<file path="src/rtl/fphub_adder_arbiter.sv">
// Round-robin front end for one shared fixed-latency FPHUB adder.
// Grants at most one operand pair per cycle and registers it into the adder.
// A tag pipeline follows each add and routes the sum back to its owner.
module fphub_adder_arbiter #(
    parameter int M     = 23,
    parameter int E     = 8,
    parameter int N_REQ = 4,
    parameter int LAT   = 3
) (
    input  logic                       clk,
    input  logic                       rst_n,
    input  logic                       en,
    input  logic [N_REQ-1:0]           req_valid,
    output logic [N_REQ-1:0]           req_ready,
    input  logic [N_REQ*(E+M+1)-1:0]   req_x,
    input  logic [N_REQ*(E+M+1)-1:0]   req_y,
    output logic                       add_valid,
    output logic [E+M:0]               add_x,
    output logic [E+M:0]               add_y,
    input  logic [E+M:0]               add_result,
    output logic [N_REQ-1:0]           res_valid,
    output logic [E+M:0]               res_data,
    output logic                       busy
);

    localparam int W     = E + M + 1;
    localparam int PTR_W = $clog2(N_REQ);

    // Round-robin pointer: the requester with the highest priority next cycle.
    logic [PTR_W-1:0] r_ptr;

    // Issue register feeding the adder.
    logic             r_add_valid;
    logic [W-1:0]     r_add_x;
    logic [W-1:0]     r_add_y;
    logic [N_REQ-1:0] r_add_own;

    // Tag pipeline: valid bits and one-hot owners, stage LAT-1 aligns with add_result.
    logic [LAT-1:0]   r_tag_vld;
    logic [N_REQ-1:0] r_tag_own [LAT];

    // Result register.
    logic [N_REQ-1:0] r_res_valid;
    logic [W-1:0]     r_res_data;

    // Arbiter outcome.
    logic             w_grant_any;
    logic [PTR_W-1:0] w_grant_idx;
    logic [N_REQ-1:0] w_grant;
    logic [PTR_W-1:0] w_ptr_next;

    // (p + k) mod N_REQ without relying on N_REQ being a power of two.
    function automatic logic [PTR_W-1:0] wrap_add(input logic [PTR_W-1:0] p, input int k);
        int s;
        s = int'(p) + k;
        if (s >= N_REQ) s = s - N_REQ;
        return s[PTR_W-1:0];
    endfunction

    // Search req_valid from the pointer, wrapping, and pick the first set bit.
    always_comb begin
        // NOTE: every output gets a default first so no path can infer a latch.
        w_grant_any = 1'b0;
        w_grant_idx = '0;
        w_grant     = '0;
        if (en) begin
            for (int k = 0; k < N_REQ; k++) begin
                if (!w_grant_any && req_valid[wrap_add(r_ptr, k)]) begin
                    w_grant_any = 1'b1;
                    w_grant_idx = wrap_add(r_ptr, k);
                end
            end
        end
        if (w_grant_any) w_grant[w_grant_idx] = 1'b1;
        w_ptr_next = wrap_add(w_grant_idx, 1);
    end

    assign req_ready = w_grant;

    // Register the winning operand pair and move the pointer past the winner.
    always_ff @(posedge clk or negedge rst_n) begin
        if (!rst_n) begin
            r_ptr       <= '0;
            r_add_valid <= 1'b0;
            r_add_x     <= '0;
            r_add_y     <= '0;
            r_add_own   <= '0;
        end else begin
            // NOTE: non-blocking assignments so every flop samples pre-edge values.
            r_add_valid <= w_grant_any;
            if (w_grant_any) begin
                r_add_x   <= req_x[w_grant_idx*W +: W];
                r_add_y   <= req_y[w_grant_idx*W +: W];
                r_add_own <= w_grant;
                r_ptr     <= w_ptr_next;
            end
        end
    end

    // Shift the tag valid bits every cycle, so disabling issue still drains the pipe.
    always_ff @(posedge clk or negedge rst_n) begin
        if (!rst_n) begin
            r_tag_vld <= '0;
        end else begin
            r_tag_vld[0] <= r_add_valid;
            for (int k = 1; k < LAT; k++) begin
                r_tag_vld[k] <= r_tag_vld[k-1];
            end
        end
    end

    // Shift the owner tags alongside the valid bits.
    // NOTE: owner tags carry no reset; they are only looked at when their valid bit is set.
    always_ff @(posedge clk) begin
        r_tag_own[0] <= r_add_own;
        for (int k = 1; k < LAT; k++) begin
            r_tag_own[k] <= r_tag_own[k-1];
        end
    end

    // Capture the adder sum and raise the owner's strobe for one cycle.
    always_ff @(posedge clk or negedge rst_n) begin
        if (!rst_n) begin
            r_res_valid <= '0;
            r_res_data  <= '0;
        end else if (r_tag_vld[LAT-1]) begin
            r_res_valid <= r_tag_own[LAT-1];
            r_res_data  <= add_result;
        end else begin
            r_res_valid <= '0;
        end
    end

    assign add_valid = r_add_valid;
    assign add_x     = r_add_x;
    assign add_y     = r_add_y;
    assign res_valid = r_res_valid;
    assign res_data  = r_res_data;
    assign busy      = r_add_valid | (|r_tag_vld);

endmodule

</file>
<file path="config.mk">
export PLATFORM = asap7
export DESIGN_NAME = fphub_adder_arbiter
export DESIGN_NICKNAME = d
export VERILOG_FILES = /design/src/rtl/fphub_adder_arbiter.sv
export SDC_FILE = /design/constraint.sdc
export NUM_CORES = 1
export LEC_CHECK = 0
export CORE_MARGIN = 1.2
export CORE_UTILIZATION = 55
export CORNER = TC
export DETAILED_ROUTE_END_ITERATION = 7
export DONT_BUFFER_PORTS = 1
export PLACE_DENSITY_LB_ADDON = 0.12
export SYNTH_ARGS = -nofsm -noshare
export SYNTH_HDL_FRONTEND = slang
export SYNTH_SLANG_ARGS = --single-unit
</file>
<file path="constraint.sdc">
# times in ps, capacitances in fF
create_clock -name clk -period 705 [get_ports clk]
set_clock_uncertainty 10 [all_clocks]
set_input_delay 141 -clock clk [delete_from_list [all_inputs] [get_ports clk]]
set_output_delay 141 -clock clk [all_outputs]
set_load 0.5 [all_outputs]
</file>
<file path="asap7_excerpts/config.mk">
# Some lines of asap7/config.mk
# A value set with ?= is a default, which the design's own settings replace.
export DONT_USE_CELLS          = *x1p*_ASAP7* *xp*_ASAP7*
export DONT_USE_CELLS          += SDF* ICG*
export IO_PLACER_H             ?= M4
export IO_PLACER_V             ?= M5
export PLACE_DENSITY ?= 0.60
export MIN_ROUTING_LAYER       ?= M2
export MIN_CLK_ROUTING_LAYER   ?= M4
export MAX_ROUTING_LAYER       ?= M7
</file>
<file path="asap7_excerpts/tech.lef">
# Some lines of asap7/lef/asap7_tech_1x_201209.lef
LAYER M2
  TYPE ROUTING ;
  DIRECTION HORIZONTAL ;
  WIDTH 0.018 ;
  PITCH 0.045 0.036 ;
END M2
LAYER M3
  TYPE ROUTING ;
  DIRECTION VERTICAL ;
  PITCH 0.036 ;
  WIDTH 0.018 ;
END M3
LAYER M4
  TYPE ROUTING ;
  DIRECTION HORIZONTAL ;
  PITCH 0.048 ;
  WIDTH 0.024 ;
END M4
LAYER M5
  TYPE ROUTING ;
  DIRECTION VERTICAL ;
  PITCH 0.048 ;
  WIDTH 0.024 ;
END M5
LAYER M6
  TYPE ROUTING ;
  DIRECTION HORIZONTAL ;
  PITCH 0.064 ;
  WIDTH 0.032 ;
END M6
LAYER M7
  TYPE ROUTING ;
  DIRECTION VERTICAL ;
  PITCH 0.064 ;
  WIDTH 0.032 ;
  TYPE ROUTING ;
  DIRECTION VERTICAL ;
END M7
# Some lines of asap7/lef/asap7sc7p5t_28_R_1x_220121a.lef
SITE asap7sc7p5t
  CLASS CORE ;
  SIZE 0.054 BY 0.270 ;
END asap7sc7p5t
</file>
<file path="asap7_excerpts/setRC.tcl">
# Some lines of asap7/setRC.tcl
# Resistance in kohm and capacitance in fF, per um of wire. Final timing uses extracted values instead.
set_layer_rc -layer M2 -resistance 4.62311E-02 -capacitance 1.84542E-01
set_layer_rc -layer M3 -resistance 3.63251E-02 -capacitance 1.53955E-01
set_layer_rc -layer M4 -resistance 2.03083E-02 -capacitance 1.89434E-01
set_layer_rc -layer M5 -resistance 1.93005E-02 -capacitance 1.71593E-01
set_layer_rc -layer M6 -resistance 1.18619E-02 -capacitance 1.76146E-01
set_layer_rc -layer M7 -resistance 1.25311E-02 -capacitance 1.47030E-01
set_wire_rc -signal -resistance 3.23151E-02 -capacitance 1.73323E-01
set_wire_rc -clock -resistance 5.13971E-02 -capacitance 1.44549E-01
</file>
<file path="asap7_excerpts/cells.lib">
/* Excerpt of the cell library that the flow read, with its values unchanged. Cells: for some kinds
   of gate, the type with the most total area after synthesis of the first run. Some cells of the
   worst setup path after layout of the first run are included. Delay tables are given for some arcs
   of that path, cut to the rows and columns near its slews and loads. Further tables are examples,
   with their first few index points only. All files have the units and conditions of the first.
   Everything else is left out. */
/* asap7/lib/NLDM/asap7sc7p5t_AO_RVT_TT_nldm_211120.lib.gz */
library (asap7sc7p5t_AO_RVT_TT_nldm_211120) {
  delay_model : table_lookup;
  capacitive_load_unit (1,ff);
  leakage_power_unit : "1pW";
  time_unit : "1ps";
  voltage_unit : "1V";
  nom_temperature : 25;
  nom_voltage : 0.7;
  operating_conditions (PVT_0P7V_25C) {
    process : 1;
    temperature : 25;
    voltage : 0.7;
  }
  power_lut_template (power_template_7x7_x1) {
    variable_1 : input_transition_time;
    variable_2 : total_output_net_capacitance;
  }
  cell (AO21x1_ASAP7_75t_R) {
    area : 0.08748;
    leakage_power () {
      value : 121.333;
    }
    pin (Y) {
      direction : output;
      function : "(A1 * A2) + (B)";
      internal_power () {
        related_pin : "B";
        when : "(!A1 * !A2)";
        rise_power (power_template_7x7_x1) {
          index_1 ("5, 10, 20");
          index_2 ("0.72, 1.44, 2.88");
          values ( \
            "0.101072, 0.105126, 0.108445", \
            "0.096912, 0.100737, 0.104178", \
            "0.092836, 0.0960597, 0.100402" \
          );
        }
      }
    }
    pin (A1) {
      direction : input;
      capacitance : 0.556025;
      rise_capacitance : 0.556025;
      fall_capacitance : 0.547479;
    }
    pin (A2) {
      direction : input;
      capacitance : 0.57002;
      rise_capacitance : 0.57002;
      fall_capacitance : 0.56961;
    }
    pin (B) {
      direction : input;
      capacitance : 0.570737;
      rise_capacitance : 0.56451;
      fall_capacitance : 0.570737;
    }
  }
}
/* asap7/lib/NLDM/asap7sc7p5t_INVBUF_RVT_TT_nldm_220122.lib.gz */
library (asap7sc7p5t_INVBUF_RVT_TT_nldm_211120) {
  lu_table_template (delay_template_7x7_x1) {
    variable_1 : input_net_transition;
    variable_2 : total_output_net_capacitance;
  }
  cell (BUFx3_ASAP7_75t_R) {
    area : 0.08748;
    pin (Y) {
      direction : output;
      function : "A";
      timing () {
        related_pin : "A";
        timing_sense : positive_unate;
        timing_type : combinational;
        cell_fall (delay_template_7x7_x1) {
          index_1 ("40, 80");
          index_2 ("23.04, 46.08, 92.16");
          values ( \
            "53.6814, 78.6843, 128.637", \
            "63.009, 88.0221, 137.98" \
          );
        }
      }
    }
    pin (A) {
      direction : input;
      capacitance : 0.62959;
      rise_capacitance : 0.62959;
      fall_capacitance : 0.629566;
    }
  }
  cell (INVx1_ASAP7_75t_R) {
    area : 0.04374;
    leakage_power () {
      value : 51.1588;
    }
    pin (Y) {
      direction : output;
      function : "!A";
    }
    pin (A) {
      direction : input;
      capacitance : 0.619928;
      rise_capacitance : 0.619928;
      fall_capacitance : 0.619647;
    }
  }
}
/* asap7/lib/NLDM/asap7sc7p5t_SEQ_RVT_TT_nldm_220123.lib */
library (asap7sc7p5t_SEQ_RVT_TT_nldm_220123) {
  power_lut_template (passive_power_template_7x1) {
    variable_1 : input_transition_time;
  }
  cell (DFFASRHQNx1_ASAP7_75t_R) {
    area : 0.37908;
    leakage_power () {
      value : 288.555;
    }
    pin (QN) {
      direction : output;
      function : "IQN";
    }
    pin (CLK) {
      direction : input;
      capacitance : 0.462899;
      rise_capacitance : 0.462899;
      fall_capacitance : 0.461096;
      internal_power () {
        when : "(!D * !RESETN * !SETN * !QN)";
        rise_power (passive_power_template_7x1) {
          index_1 ("5, 10, 20");
          values ( \
            "0.267014, 0.264108, 0.259228" \
          );
        }
      }
    }
    pin (D) {
      direction : input;
      capacitance : 0.561679;
      rise_capacitance : 0.561679;
      fall_capacitance : 0.558755;
    }
    pin (RESETN) {
      direction : input;
      capacitance : 0.73979;
      rise_capacitance : 0.73979;
      fall_capacitance : 0.737324;
    }
    pin (SETN) {
      direction : input;
      capacitance : 1.07945;
      rise_capacitance : 1.07724;
      fall_capacitance : 1.07945;
    }
    ff (IQN,IQNN) {
      clear : "!SETN";
      clocked_on : "CLK";
      next_state : "!D";
      preset : "!RESETN";
    }
  }
}
/* asap7/lib/NLDM/asap7sc7p5t_SIMPLE_RVT_TT_nldm_211120.lib.gz */
library (asap7sc7p5t_SIMPLE_RVT_TT_nldm_211120) {
  lu_table_template (delay_template_7x7_x1) {
    variable_1 : input_net_transition;
    variable_2 : total_output_net_capacitance;
  }
  cell (AND2x2_ASAP7_75t_R) {
    area : 0.08748;
    leakage_power () {
      value : 149.786;
    }
    pin (Y) {
      direction : output;
      function : "(A * B)";
    }
    pin (A) {
      direction : input;
      capacitance : 0.483326;
      rise_capacitance : 0.483326;
      fall_capacitance : 0.470103;
    }
    pin (B) {
      direction : input;
      capacitance : 0.526322;
      rise_capacitance : 0.526025;
      fall_capacitance : 0.526322;
    }
  }
  cell (AND4x1_ASAP7_75t_R) {
    area : 0.10206;
    pin (Y) {
      direction : output;
      function : "(A * B * C * D)";
      timing () {
        related_pin : "D";
        timing_sense : positive_unate;
        timing_type : combinational;
        cell_fall (delay_template_7x7_x1) {
          index_1 ("80, 160");
          index_2 ("1.44, 2.88");
          values ( \
            "38.3396, 43.4464", \
            "49.467, 54.837" \
          );
        }
      }
    }
    pin (A) {
      direction : input;
      capacitance : 0.59462;
      rise_capacitance : 0.593463;
      fall_capacitance : 0.59462;
    }
    pin (B) {
      direction : input;
      capacitance : 0.552521;
      rise_capacitance : 0.552521;
      fall_capacitance : 0.541169;
    }
    pin (C) {
      direction : input;
      capacitance : 0.549304;
      rise_capacitance : 0.549304;
      fall_capacitance : 0.53609;
    }
    pin (D) {
      direction : input;
      capacitance : 0.567779;
      rise_capacitance : 0.567779;
      fall_capacitance : 0.554802;
    }
  }
  cell (OR2x2_ASAP7_75t_R) {
    area : 0.08748;
    pin (Y) {
      direction : output;
      function : "(A) + (B)";
      timing () {
        related_pin : "A";
        timing_sense : positive_unate;
        timing_type : combinational;
        cell_fall (delay_template_7x7_x1) {
          index_1 ("5, 10, 20");
          index_2 ("1.44, 2.88, 5.76");
          values ( \
            "23.2918, 26.7255, 32.4017", \
            "24.6665, 28.09, 33.7801", \
            "27.2694, 30.695, 36.3814" \
          );
        }
      }
    }
    pin (A) {
      direction : input;
      capacitance : 0.506717;
      rise_capacitance : 0.495458;
      fall_capacitance : 0.506717;
    }
    pin (B) {
      direction : input;
      capacitance : 0.520764;
      rise_capacitance : 0.520764;
      fall_capacitance : 0.519559;
    }
  }
  cell (OR3x1_ASAP7_75t_R) {
    area : 0.08748;
    pin (Y) {
      direction : output;
      function : "(A) + (B) + (C)";
      timing () {
        related_pin : "C";
        timing_sense : positive_unate;
        timing_type : combinational;
        cell_fall (delay_template_7x7_x1) {
          index_1 ("10, 20");
          index_2 ("2.88, 5.76, 11.52");
          values ( \
            "38.621, 48.8835, 68.0187", \
            "40.6799, 50.9759, 70.111" \
          );
        }
      }
    }
    pin (A) {
      direction : input;
      capacitance : 0.591509;
      rise_capacitance : 0.591509;
      fall_capacitance : 0.589412;
    }
    pin (B) {
      direction : input;
      capacitance : 0.553062;
      rise_capacitance : 0.541743;
      fall_capacitance : 0.553062;
    }
    pin (C) {
      direction : input;
      capacitance : 0.553348;
      rise_capacitance : 0.540973;
      fall_capacitance : 0.553348;
    }
  }
}
</file>
Cells and area after synthesis of the first run, for the excerpt's cell types
{ "synth_cells_by_type": {"columns": ["cell_type", "count", "area_um2"], "rows": [
  ["DFFASRHQNx1", 110, 41.699],
  ["AO21x1", 166, 14.522],
  ["AND2x2", 98, 8.573],
  ["INVx1", 120, 5.249],
  ["BUFx3", 5, 0.437],
  ["AND4x1", 2, 0.204],
  ["OR3x1", 2, 0.175],
  ["OR2x2", 1, 0.087],
  ["types not in the excerpt (17)", 225, 27.454],
  ["all cells", 729, 98.400]
]} }

Worst setup path after layout of the first run, arc by arc
With extracted wires. A load is pins plus wire; the timer also models wire resistance, so a delay can differ from the table's value at that load.
{ "layout_path_start": {"path_kind": "input-to-output", "port_arrival_ps": 141.0} }
{ "layout_path_arcs": {"columns": ["cell_type", "arc", "edge_in_out", "input_wire_delay_ps", "in_slew_ps", "load_cap_fF", "arc_delay_ps", "out_arrival_ps"], "rows": [
  ["OR2x2", "A to Y", "fall to fall", 0.2, 0.6, 2.91, 25.4, 166.6],
  ["OR3x1", "C to Y", "fall to fall", 0.3, 16.4, 9.49, 60.8, 227.7],
  ["BUFx3", "A to Y", "fall to fall", 1.7, 75.5, 43.06, 67.2, 296.5],
  ["AND4x1", "D to Y", "fall to fall", 34.2, 153.4, 1.49, 48.7, 379.4]
]} }
{ "layout_path_end": {"arrival_ps": 379.6, "t_required_ps": 554.0, "setup_slack_ps": 174.4} }

==> results of run 1 <==
[cells in the mapped netlist, drive strengths merged]
cell type / instances
AO21: 166
INV: 121
DFFASRHQN: 110
AND2: 98
BUF: 70
AO221: 64
AO32: 64
DFFHQN: 12
NOR2: 4
AND3: 3
NAND2: 3
AND4: 2
OA211: 2
OA21: 2
OAI21: 2
OR3: 2
AOI221: 1
AOI22: 1
OR2: 1
TIEHI: 1
[final timing paths]
| path | endpoint | slack [ps] | cells after the start |
|---|---|---|---|
| worst max-delay path | req_ready[0] | 174 | 4 |
| worst min-delay path | res_data[7] | 24 | 0 |
| worst max register to register | add_y[14] | 242 | 7 |
| worst min register to register | r_tag_own[0][8] | 28 | 1 |
| max in group asynchronous | add_y[24] | 582 | 0 |
| min in group clk | r_tag_own[0][8] | 28 | 1 |
[metal layers]
metal	global-route usage, %	wire (um)	vias up
M1	-	-	2598
M2	24.7	742	3895
M3	23.0	1130	925
M4	8.06	550	246
M5	7.48	301	0
M6	0	0	0
M7	0	0	-
[sequential cells by signal (all words and copies together), names as in the netlist]
signal and cells:
add_x 32, r_tag_vld 3, r_add_own 4, res_valid 4, add_y 32, add_valid 1
r_tag_own 12, res_data 32, r_ptr 2
[cell type report]
type                    instances  area [um2]
fillers                       874        66.0
flip-flops and latches        122        45.2
multi-input cells             415        42.3
inverters                     121        5.31
tie cells                     110        4.81
clock buffers                  21        4.13
well taps                      96        2.80
clock inverters                11        1.04
repair buffers                  7       0.612
[logic make-up (layout without fill, tap and decap cells)]
logic type	Yosys count	count (layout)
AOI/OAI and AO/OA	302	302
and+or+nand+nor	113	113
other	1	110
buffers and inverters	191	160
DFF	122	122
[power by group]
part           internal (mW)  total [mW]  leakage [nW]  switching (mW)
Sequential             0.268       0.287          22.2          0.0185
Combinational          0.130       0.284          35.0           0.154
Clock                  0.128       0.220          7.38          0.0912
Total                  0.526       0.790          64.6           0.263
[through the flow]
step                      setup slack (ps)  cell area (um2)
after floorplan                        272              103
after global placement                 200              101
after detailed placement               195              101
after CTS                              188              106
after global routing                   172              106
final                                  174              106
[critical path, cell delays in order]
cell	delay [ps]
OR2x2	25
OR3x1	61
BUFx3	67
AND4x1	49
==> impl_metrics.py, run 1 <==
metrics = {
    "synthesis": {
        "synthesis.area_um2": 98.4,
        "synth_compound_area_share_pct": 32.9,
        "synth_fa_ha_area_share_pct": 0,
        "ys_seq_elements": 122,
        "yosysTopAreaCell": "DFFASRHQNx1",
        "ys_seq_area_share_pct": 45.9,
        "netlist-cell-type-count": 25,
        "synth_area_leaders": "DFFASRHQNx1 42%, AO21x1 15%, AO221x1 9.5%",
        "syn_avg_cell_area_um2": 0.135,
        "synth-xor-area-share_pct": 0,
        "synthSimpleGateAreaFrac_pct": 10.1,
        "synth_comb_area_leader": "compound AO/OA/AOI/OAI gates",
        "yosysWarningCount": 2,
        "synth_top_cell_area_share_pct": 42.4,
        "netlist_instances": 729,
    },
    "critical_path": {
        "path_class": "in -> out",
        "crit_path_max_fanout": 56,
        "critPathRequiredTime_ps": 554,
        "startpoint_type": "primary input",
        "crit_path_end_kind": "output port",
        "crit_arrival_ps": 380,
        "critPathLaunch": "req_valid[1]",
        "r2r-start": "r_ptr[0]",
    },
    "cts": {
        "cts_buffers": 17,
        "ctsHoldBuffers": 0,
        "cts_setup_buffers": 0,
        "htreeDepth": 4,
        "clk_latency_ps": 82,
        "cts_root_buf": "BUFx4",
        "cts_sinks": 122,
        "path_clk_slew_ps": 14,
        "cts_tree": "built",
        "cts_resized": 0,
        "cts_max_path_buffers": 2,
    },
    "power_and_ir_drop": {
        "total_power_mw": 0.790,
        "ir_worst_vdd_v": 0.00279,
        "p_per_area_mw_per_mm2": 7440,
        "leakage_nw": 64.6,
    },
    "timing": {
        "period_needed_ps": 531,
        "rsz0062_at_grt": "no",
        "worst_slew_pin_slew_ps": 242,
        "slew_violations": 0,
        "fin_crit_sh_pct": 75.3,
        "fmax_mhz": 1880,
        "whs_ps": 24.0,
        "slew-limit-headroom_pct": 24.5,
        "fin_setup_tns_ps": 0,
        "setup_viol": 0,
        "hold_violations": 0,
    },
    "placement": {
        "gp_congestion": 0.567,
        "place_hpwl_um": 2010,
        "dpl.cell_count": 871,
        "port_buffers": 0,
    },
    "drt": {
        "wl_per_cell_um": 3.02,
        "vias_per_cell": 8.49,
        "wirelength_um": 2730,
        "antenna_left": 0,
        "dr.first_iter.drc_count": 299,
        "firstDrtPassIters": 4,
        "drc_errors": 0,
        "vias": 7664,
    },
    "final_layout": {
        "syn2layout_area_growth_pct": 7.88,
        "final_common_cell": "AO21x1",
        "fin_nets": 1089,
        "most-common-layout-cells": "166 x AO21x1, 120 x INVx1, 110 x DFFASRHQNx1, 110 x TIEHIx1, 98 x AND2x2",
        "postLayoutCoreUtil_pct": 61.7,
        "drive_above_1_share_pct": 17.8,
        "num_antenna_cells": 0,
        "stdcell_count": 903,
    },
    "global_routing": {
        "grt_usage_pct": 12.7,
        "grt-ovfl-total": 0,
        "grt_pass1_vias": 7025,
        "grt_pass1_wl_um": 3920,
        "grt_max_degree": 135,
    },
    "status": {
        "status": "complete, no violations",
    },
    "floorplanning": {
        "die_w_um": 15.8,
        "io_pins": 401,
        "rows": 48,
        "start_util_pct": 57.2,
        "die_area_um2": 249,
        "core_um2": 172,
        "die_height_um": 15.8,
    },
    "job": {
        "maxCapViolations": 0,
    },
    "worst_hold_path": {
        "hold_class": "in -> async",
    },
}
No activity file was read; power rests on OpenSTA's default activity.
==> run 2, diff against run 1 <==
==> constraint.sdc (replaced) <==
# times in ps, capacitances in fF
create_clock -name clk -period 520 [get_ports clk]
set_clock_uncertainty 10 [all_clocks]
set_input_delay 104 -clock clk [delete_from_list [all_inputs] [get_ports clk]]
set_output_delay 104 -clock clk [all_outputs]
set_load 0.5 [all_outputs]
==> run 2 against run 1 <==
Via count decreased by 0.13%. Non-clock buffer count increased by 1. Routed wire length shrank 0.29%. Final cell count up 0.11%. Sequential share of layout area fell by 0.23 points. Worst setup slack worse by 130 ps. Clock power up 43%. Sequential power is 36% higher. Design area grew 0.54%. Utilization increased by 0.33 points. Die area is the same. Flip-flop and latch count is the same. Critical endpoint is now req_ready[3]. Largest cell class unchanged.
==> impl_metrics.py, run 2 (synthesis results as in run 1) <==
metrics = {
    "drt": {
        "drt-m2-wl_um": 782,
        "drc_errors": 0,
        "vias_per_cell": 8.47,
        "firstDrtPassIters": 4,
        "vias": 7654,
        "wl_m3_um": 1110,
        "wl_per_cell_um": 3.01,
        "wl_m4_um": 523,
        "antenna_left": 0,
        "wirelength_um": 2720,
        "dr.first_iter.drc_count": 274,
    },
    "critical_path": {
        "startpoint_type": "flip-flop",
        "crit_arrival_ps": 364,
        "slowest_delay_ps": 82,
        "crit_path_end_kind": "output port",
        "cp_cell_sequence": "NAND2x1, OA211x2, OA21x2, BUFx3, AND3x1",
        "reg2regPathDepth": 7,
        "crit_path_max_fanout": 66,
        "cp_slowest_cell": "DFFASRHQNx1",
        "path_class": "reg -> out",
        "critPathRequiredTime_ps": 406,
    },
    "cts": {
        "cts_buffers": 17,
        "clk_latency_ps": 82,
        "cts_root_buf": "BUFx4",
        "cts_setup_buffers": 0,
        "cts_sinks": 122,
        "htreeDepth": 4,
        "cts_tree": "built",
        "ctsHoldBuffers": 1,
        "cts_max_path_buffers": 2,
        "path_clk_slew_ps": 14,
    },
    "timing": {
        "period_needed_ps": 478,
        "setup_viol": 0,
        "worst_slew_pin_slew_ps": 250,
        "fin_setup_tns_ps": 0,
        "slew_violations": 0,
        "hold_violations": 0,
        "fmax_mhz": 2090,
        "slew-limit-headroom_pct": 22.0,
        "rsz0062_at_grt": "no",
        "fin_crit_sh_pct": 91.9,
    },
    "floorplanning": {
        "core_um2": 172,
        "io_pins": 401,
        "die_height_um": 15.8,
        "die_w_um": 15.8,
        "start_util_pct": 57.2,
        "die_area_um2": 249,
        "rows": 48,
    },
    "power_and_ir_drop": {
        "p_per_area_mw_per_mm2": 10200,
        "ir_worst_vdd_v": 0.00421,
        "leakage_nw": 65.5,
    },
    "placement": {
        "port_buffers": 0,
        "gp_congestion": 0.578,
        "postPlaceCellArea_um2": 101,
        "place_hpwl_um": 2010,
    },
    "final_layout": {
        "drive_above_1_share_pct": 17.9,
        "final_common_cell": "AO21x1",
        "num_antenna_cells": 0,
        "most-common-layout-cells": "166 x AO21x1, 120 x INVx1, 110 x DFFASRHQNx1, 110 x TIEHIx1, 98 x AND2x2",
        "fin_area_um2": 107,
        "fin_nets": 1090,
        "syn2layout_area_growth_pct": 8.46,
    },
    "global_routing": {
        "grt_max_degree": 135,
        "grt_usage_pct": 12.6,
        "grt-ovfl-total": 0,
        "grt_pass1_vias": 7057,
        "grt_pass1_wl_um": 3920,
    },
    "job": {
        "maxCapViolations": 0,
    },
    "worst_hold_path": {
        "holdPathStages": 1,
        "hold_class": "in -> reg",
    },
    "status": {
        "status": "complete, no violations",
    },
}
[run 2: report_power, final]
part	switching, mW	total (mW)	internal, mW
registers	0.0256	0.389	0.364
clock network	0.115	0.314	0.199
logic	0.211	0.390	0.179
total	0.352	1.09	0.742
[run 2: layout make-up]
| class | count | area, um2 |
|---|---|---|
| fill | 955 | 65.4 |
| clock buffer | 25 | 4.91 |
| inverter | 121 | 5.31 |
| timing repair buffer | 8 | 0.846 |
| clock inverter | 7 | 0.583 |
| tap | 96 | 2.80 |
| sequential | 122 | 45.2 |
| tie | 110 | 4.81 |
| multi-input combinational | 415 | 42.3 |
[run 2: path summary, 6_finish.rpt]
kind | from | endpoint | slack (ps)
setup / recovery | r_ptr[0] | req_ready[3] | 42
min in group asynchronous | rst_n | res_data[7] | 15
hold / removal | add_result[28] | res_data[28] | 14
max in group asynchronous | rst_n | add_x[25] | 412
hold reg to reg | r_tag_own[0][6] | r_tag_own[0][10] | 29
setup reg to reg | r_ptr[0] | add_x[10] | 108
[run 2: layer usage]
layer	share of wire, %	GRT usage (%)	vias to the layer above
M7	0	0	-
M6	0	0	0
M5	11	7.75	0
M4	19	8.24	247
M3	41	22.0	891
M2	29	25.4	3916
M1	-	-	2600
[run 2: metrics by stage]
step | instances | hold slack, ps | util (%) | power, mW | setup WS [ps]
2_1_floorplan | 838 | 32.4 | - | 0.753 | 161
3_3_place_gp | 871 | 32.6 | 58.7 | 0.771 | 105
3_5_place_dp | 871 | 32.8 | 58.7 | 0.779 | 98.5
4_1_cts | 904 | 12.3 | 62.0 | 1.10 | 37.5
5_1_grt | 904 | 7.76 | 62.0 | 1.13 | 28.2
6_report | 904 | 14.4 | 62.0 | 1.09 | 42.4
[run 2: worst max-delay path, delay by kind of cell (launching register included)]
kind	cells	cell delay (ps)
AO/OA/AOI/OAI	2	56
AND/OR/NAND/NOR	2	70
flip-flops	1	82
buffers and inverters	1	65
==> run 3, diff against run 2 <==
--- a/config.mk
+++ b/config.mk
@@ -5,6 +5,7 @@
 export SDC_FILE = /design/constraint.sdc
 export NUM_CORES = 1
 export LEC_CHECK = 0
+export ABC_AREA = 1
 export CORE_MARGIN = 1.2
 export CORE_UTILIZATION = 55
 export CORNER = TC
==> run 3 against run 2 <==
The run now ends with setup timing unresolved. Via count increased by 23%. Final cell count grew 38%. Critical path depth rose by 8. Non-clock buffer count rose by 18. Register-to-register slack got worse by 130 ps. Critical endpoint is now add_x[24]. Largest cell class is now multi-input combinational cells.
==> impl_metrics.py, run 3 <==
metrics = {
    "status": {
        "status": "complete, but fails checks",
        "violations": "setup timing",
    },
    "floorplanning": {
        "die_w_um": 18.3,
        "rows": 58,
        "die_height_um": 18.3,
        "die_area_um2": 334,
        "core_um2": 248,
        "io_pins": 401,
        "start_util_pct": 55.9,
    },
    "final_layout": {
        "fin_nets": 1418,
        "stdcell_count": 1251,
        "regArea_um2": 45.2,
        "fin_area_um2": 145,
        "num_antenna_cells": 0,
        "drive_above_1_share_pct": 13.0,
        "syn2layout_area_growth_pct": 4.74,
        "postLayoutCoreUtil_pct": 58.6,
        "multi_input_area_um2": 77.0,
        "most-common-layout-cells": "139 x OAI21x1, 133 x AOI21x1, 124 x NOR2x1, 121 x INVx1",
        "final_common_cell": "OAI21x1",
        "fillers": 1366,
    },
    "drt": {
        "antenna_left": 0,
        "dr.first_iter.drc_count": 232,
        "wl_per_cell_um": 2.62,
        "wirelength_um": 3280,
        "vias": 9394,
        "firstDrtPassIters": 3,
        "vias_per_cell": 7.51,
        "drc_errors": 0,
    },
    "synthesis": {
        "synthesis.area_um2": 139,
        "synth_common_cells": "139 x OAI21x1, 133 x AOI21x1, 124 x NOR2x1",
        "async_flop_share_pct": 90.2,
        "yosysWarningCount": 2,
        "netlist-cell-type-count": 29,
        "synthFlopType": "DFFASRHQNx1",
        "synth.most_common_cell": "OAI21x1",
        "ys_seq_area_share_pct": 32.6,
        "netlist_instances": 1054,
        "synth_area_leaders": "DFFASRHQNx1 30%, OAI21x1 12%, AOI21x1 11%",
        "ys_seq_elements": 122,
        "synth_top_cell_area_share_pct": 30.1,
        "syn_avg_cell_area_um2": 0.131,
        "yosysTopAreaCell": "DFFASRHQNx1",
    },
    "timing": {
        "fin_setup_tns_ps": -255,
        "fin_crit_sh_pct": 104,
        "period_needed_ps": 540,
        "slew_violations": 0,
        "setup_viol": 23,
        "fmax_mhz": 1850,
        "timing.final.ws_setup_ps": -20.1,
        "hold_violations": 0,
        "slew-limit-headroom_pct": 16.1,
        "worst_slew_pin_slew_ps": 268,
        "whs_ps": 5.25,
        "rsz0062_at_grt": "yes",
    },
    "placement": {
        "gp_congestion": 0.570,
        "port_buffers": 0,
        "dpl.cell_count": 1217,
        "place_hpwl_um": 2480,
        "pre_cts_slack_ps": 80.5,
        "postPlaceCellArea_um2": 139,
    },
    "global_routing": {
        "grt_use_m2_pct": 25.3,
        "m3_usage_pct": 19.7,
        "grt_max_degree": 129,
        "grt-ovfl-total": 0,
        "use_m4_pct": 6.22,
        "grt_usage_pct": 11.7,
        "grt_pass1_vias": 8808,
        "grt-busiest-layer": "M2",
        "grt_pass1_wl_um": 5020,
    },
    "cts": {
        "cts_max_path_buffers": 2,
        "clk_latency_ps": 83,
        "cts_buffers": 17,
        "cts_sinks": 122,
        "cts_setup_buffers": 0,
        "cts_tree": "built",
        "cts_root_buf": "BUFx4",
        "path_clk_slew_ps": 16,
        "htreeDepth": 4,
    },
    "power_and_ir_drop": {
        "total_power_mw": 2.07,
        "leakage_nw": 90.4,
        "p_per_area_mw_per_mm2": 14300,
        "ir_worst_vdd_v": 0.00887,
    },
    "critical_path": {
        "critPathRequiredTime_ps": 584,
        "path_class": "reg -> reg",
        "crit_path_max_fanout": 81,
        "critPathLaunch": "r_ptr[0]",
        "crit_path_end_kind": "flip-flop",
        "reg2regPathDepth": 13,
        "startpoint_type": "flip-flop",
        "r2r-start": "r_ptr[0]",
        "crit_arrival_ps": 604,
    },
    "job": {
        "maxCapViolations": 0,
    },
    "worst_hold_path": {
        "hold_class": "in -> async",
    },
}
run 3: cell types whose count changed after synthesis, moves of 69 or more:
cell     delta
AO21x1    -129
NAND2x1    +69
AOI21x1   +133
NOR2x1    +120
OAI21x1   +137
run 3: layout make-up:
type / count / area share (%)
clock buffers: 19 / 2.58
repair buffers: 26 / 2.70
flip-flops and latches: 122 / 31.2
inverters: 126 / 3.92
tie cells: 110 / 3.32
well taps: 116 / 2.33
clock inverters: 12 / 0.905
multi-input cells: 720 / 53.1
run 3: cell families after synthesis:
logic type      after synthesis  share of synthesized area, %
xor+xnor                      2                         0.232
buf+inv                     211                          11.9
flops                       122                          32.6
simple gates                407                          29.8
other cells                   1                        0.0316
compound gates              311                          25.4
run 3: final timing paths:
path | end | slack [ps]
hold / removal | add_y[31] | 5
min in group clk | res_data[12] | 11
hold reg to reg | r_tag_own[0][10] | 27
max in group asynchronous | add_x[20] | 402
setup / recovery | add_x[24] | -20
setup reg to reg | add_x[24] | -20
run 3: what timing repair did:
action                     4_1_cts  5_1_grt
pin swaps                        0        0
setup endpoints to repair        1       17
hold buffers                     2        0
hold endpoints to repair       101        0
run 3: report_power, final:
group / internal (mW) / total (mW) / switching (mW)
registers: 0.438 / 0.479 / 0.0411
clock network: 0.161 / 0.287 / 0.127
logic: 0.432 / 1.30 / 0.871
run 3: layer usage:
metal	wire, um	share of wire (%)
M7	0	0
M5	346	11
M2	1120	34
M6	0	0
M3	1370	42
M4	441	13
run 3: critical path: stages, from the launching register on:
cell	delay [ps]
DFFASRHQNx1	60
BUFx6f	33
INVx8	16
NOR2x1	17
NOR2x1	23
NOR2x1	17
OAI21x1	15
AOI21x1	22
BUFx24	38
BUFx24	53
NAND3x1	68
NAND2x1	19
AOI21x1	17
AOI21x1	13
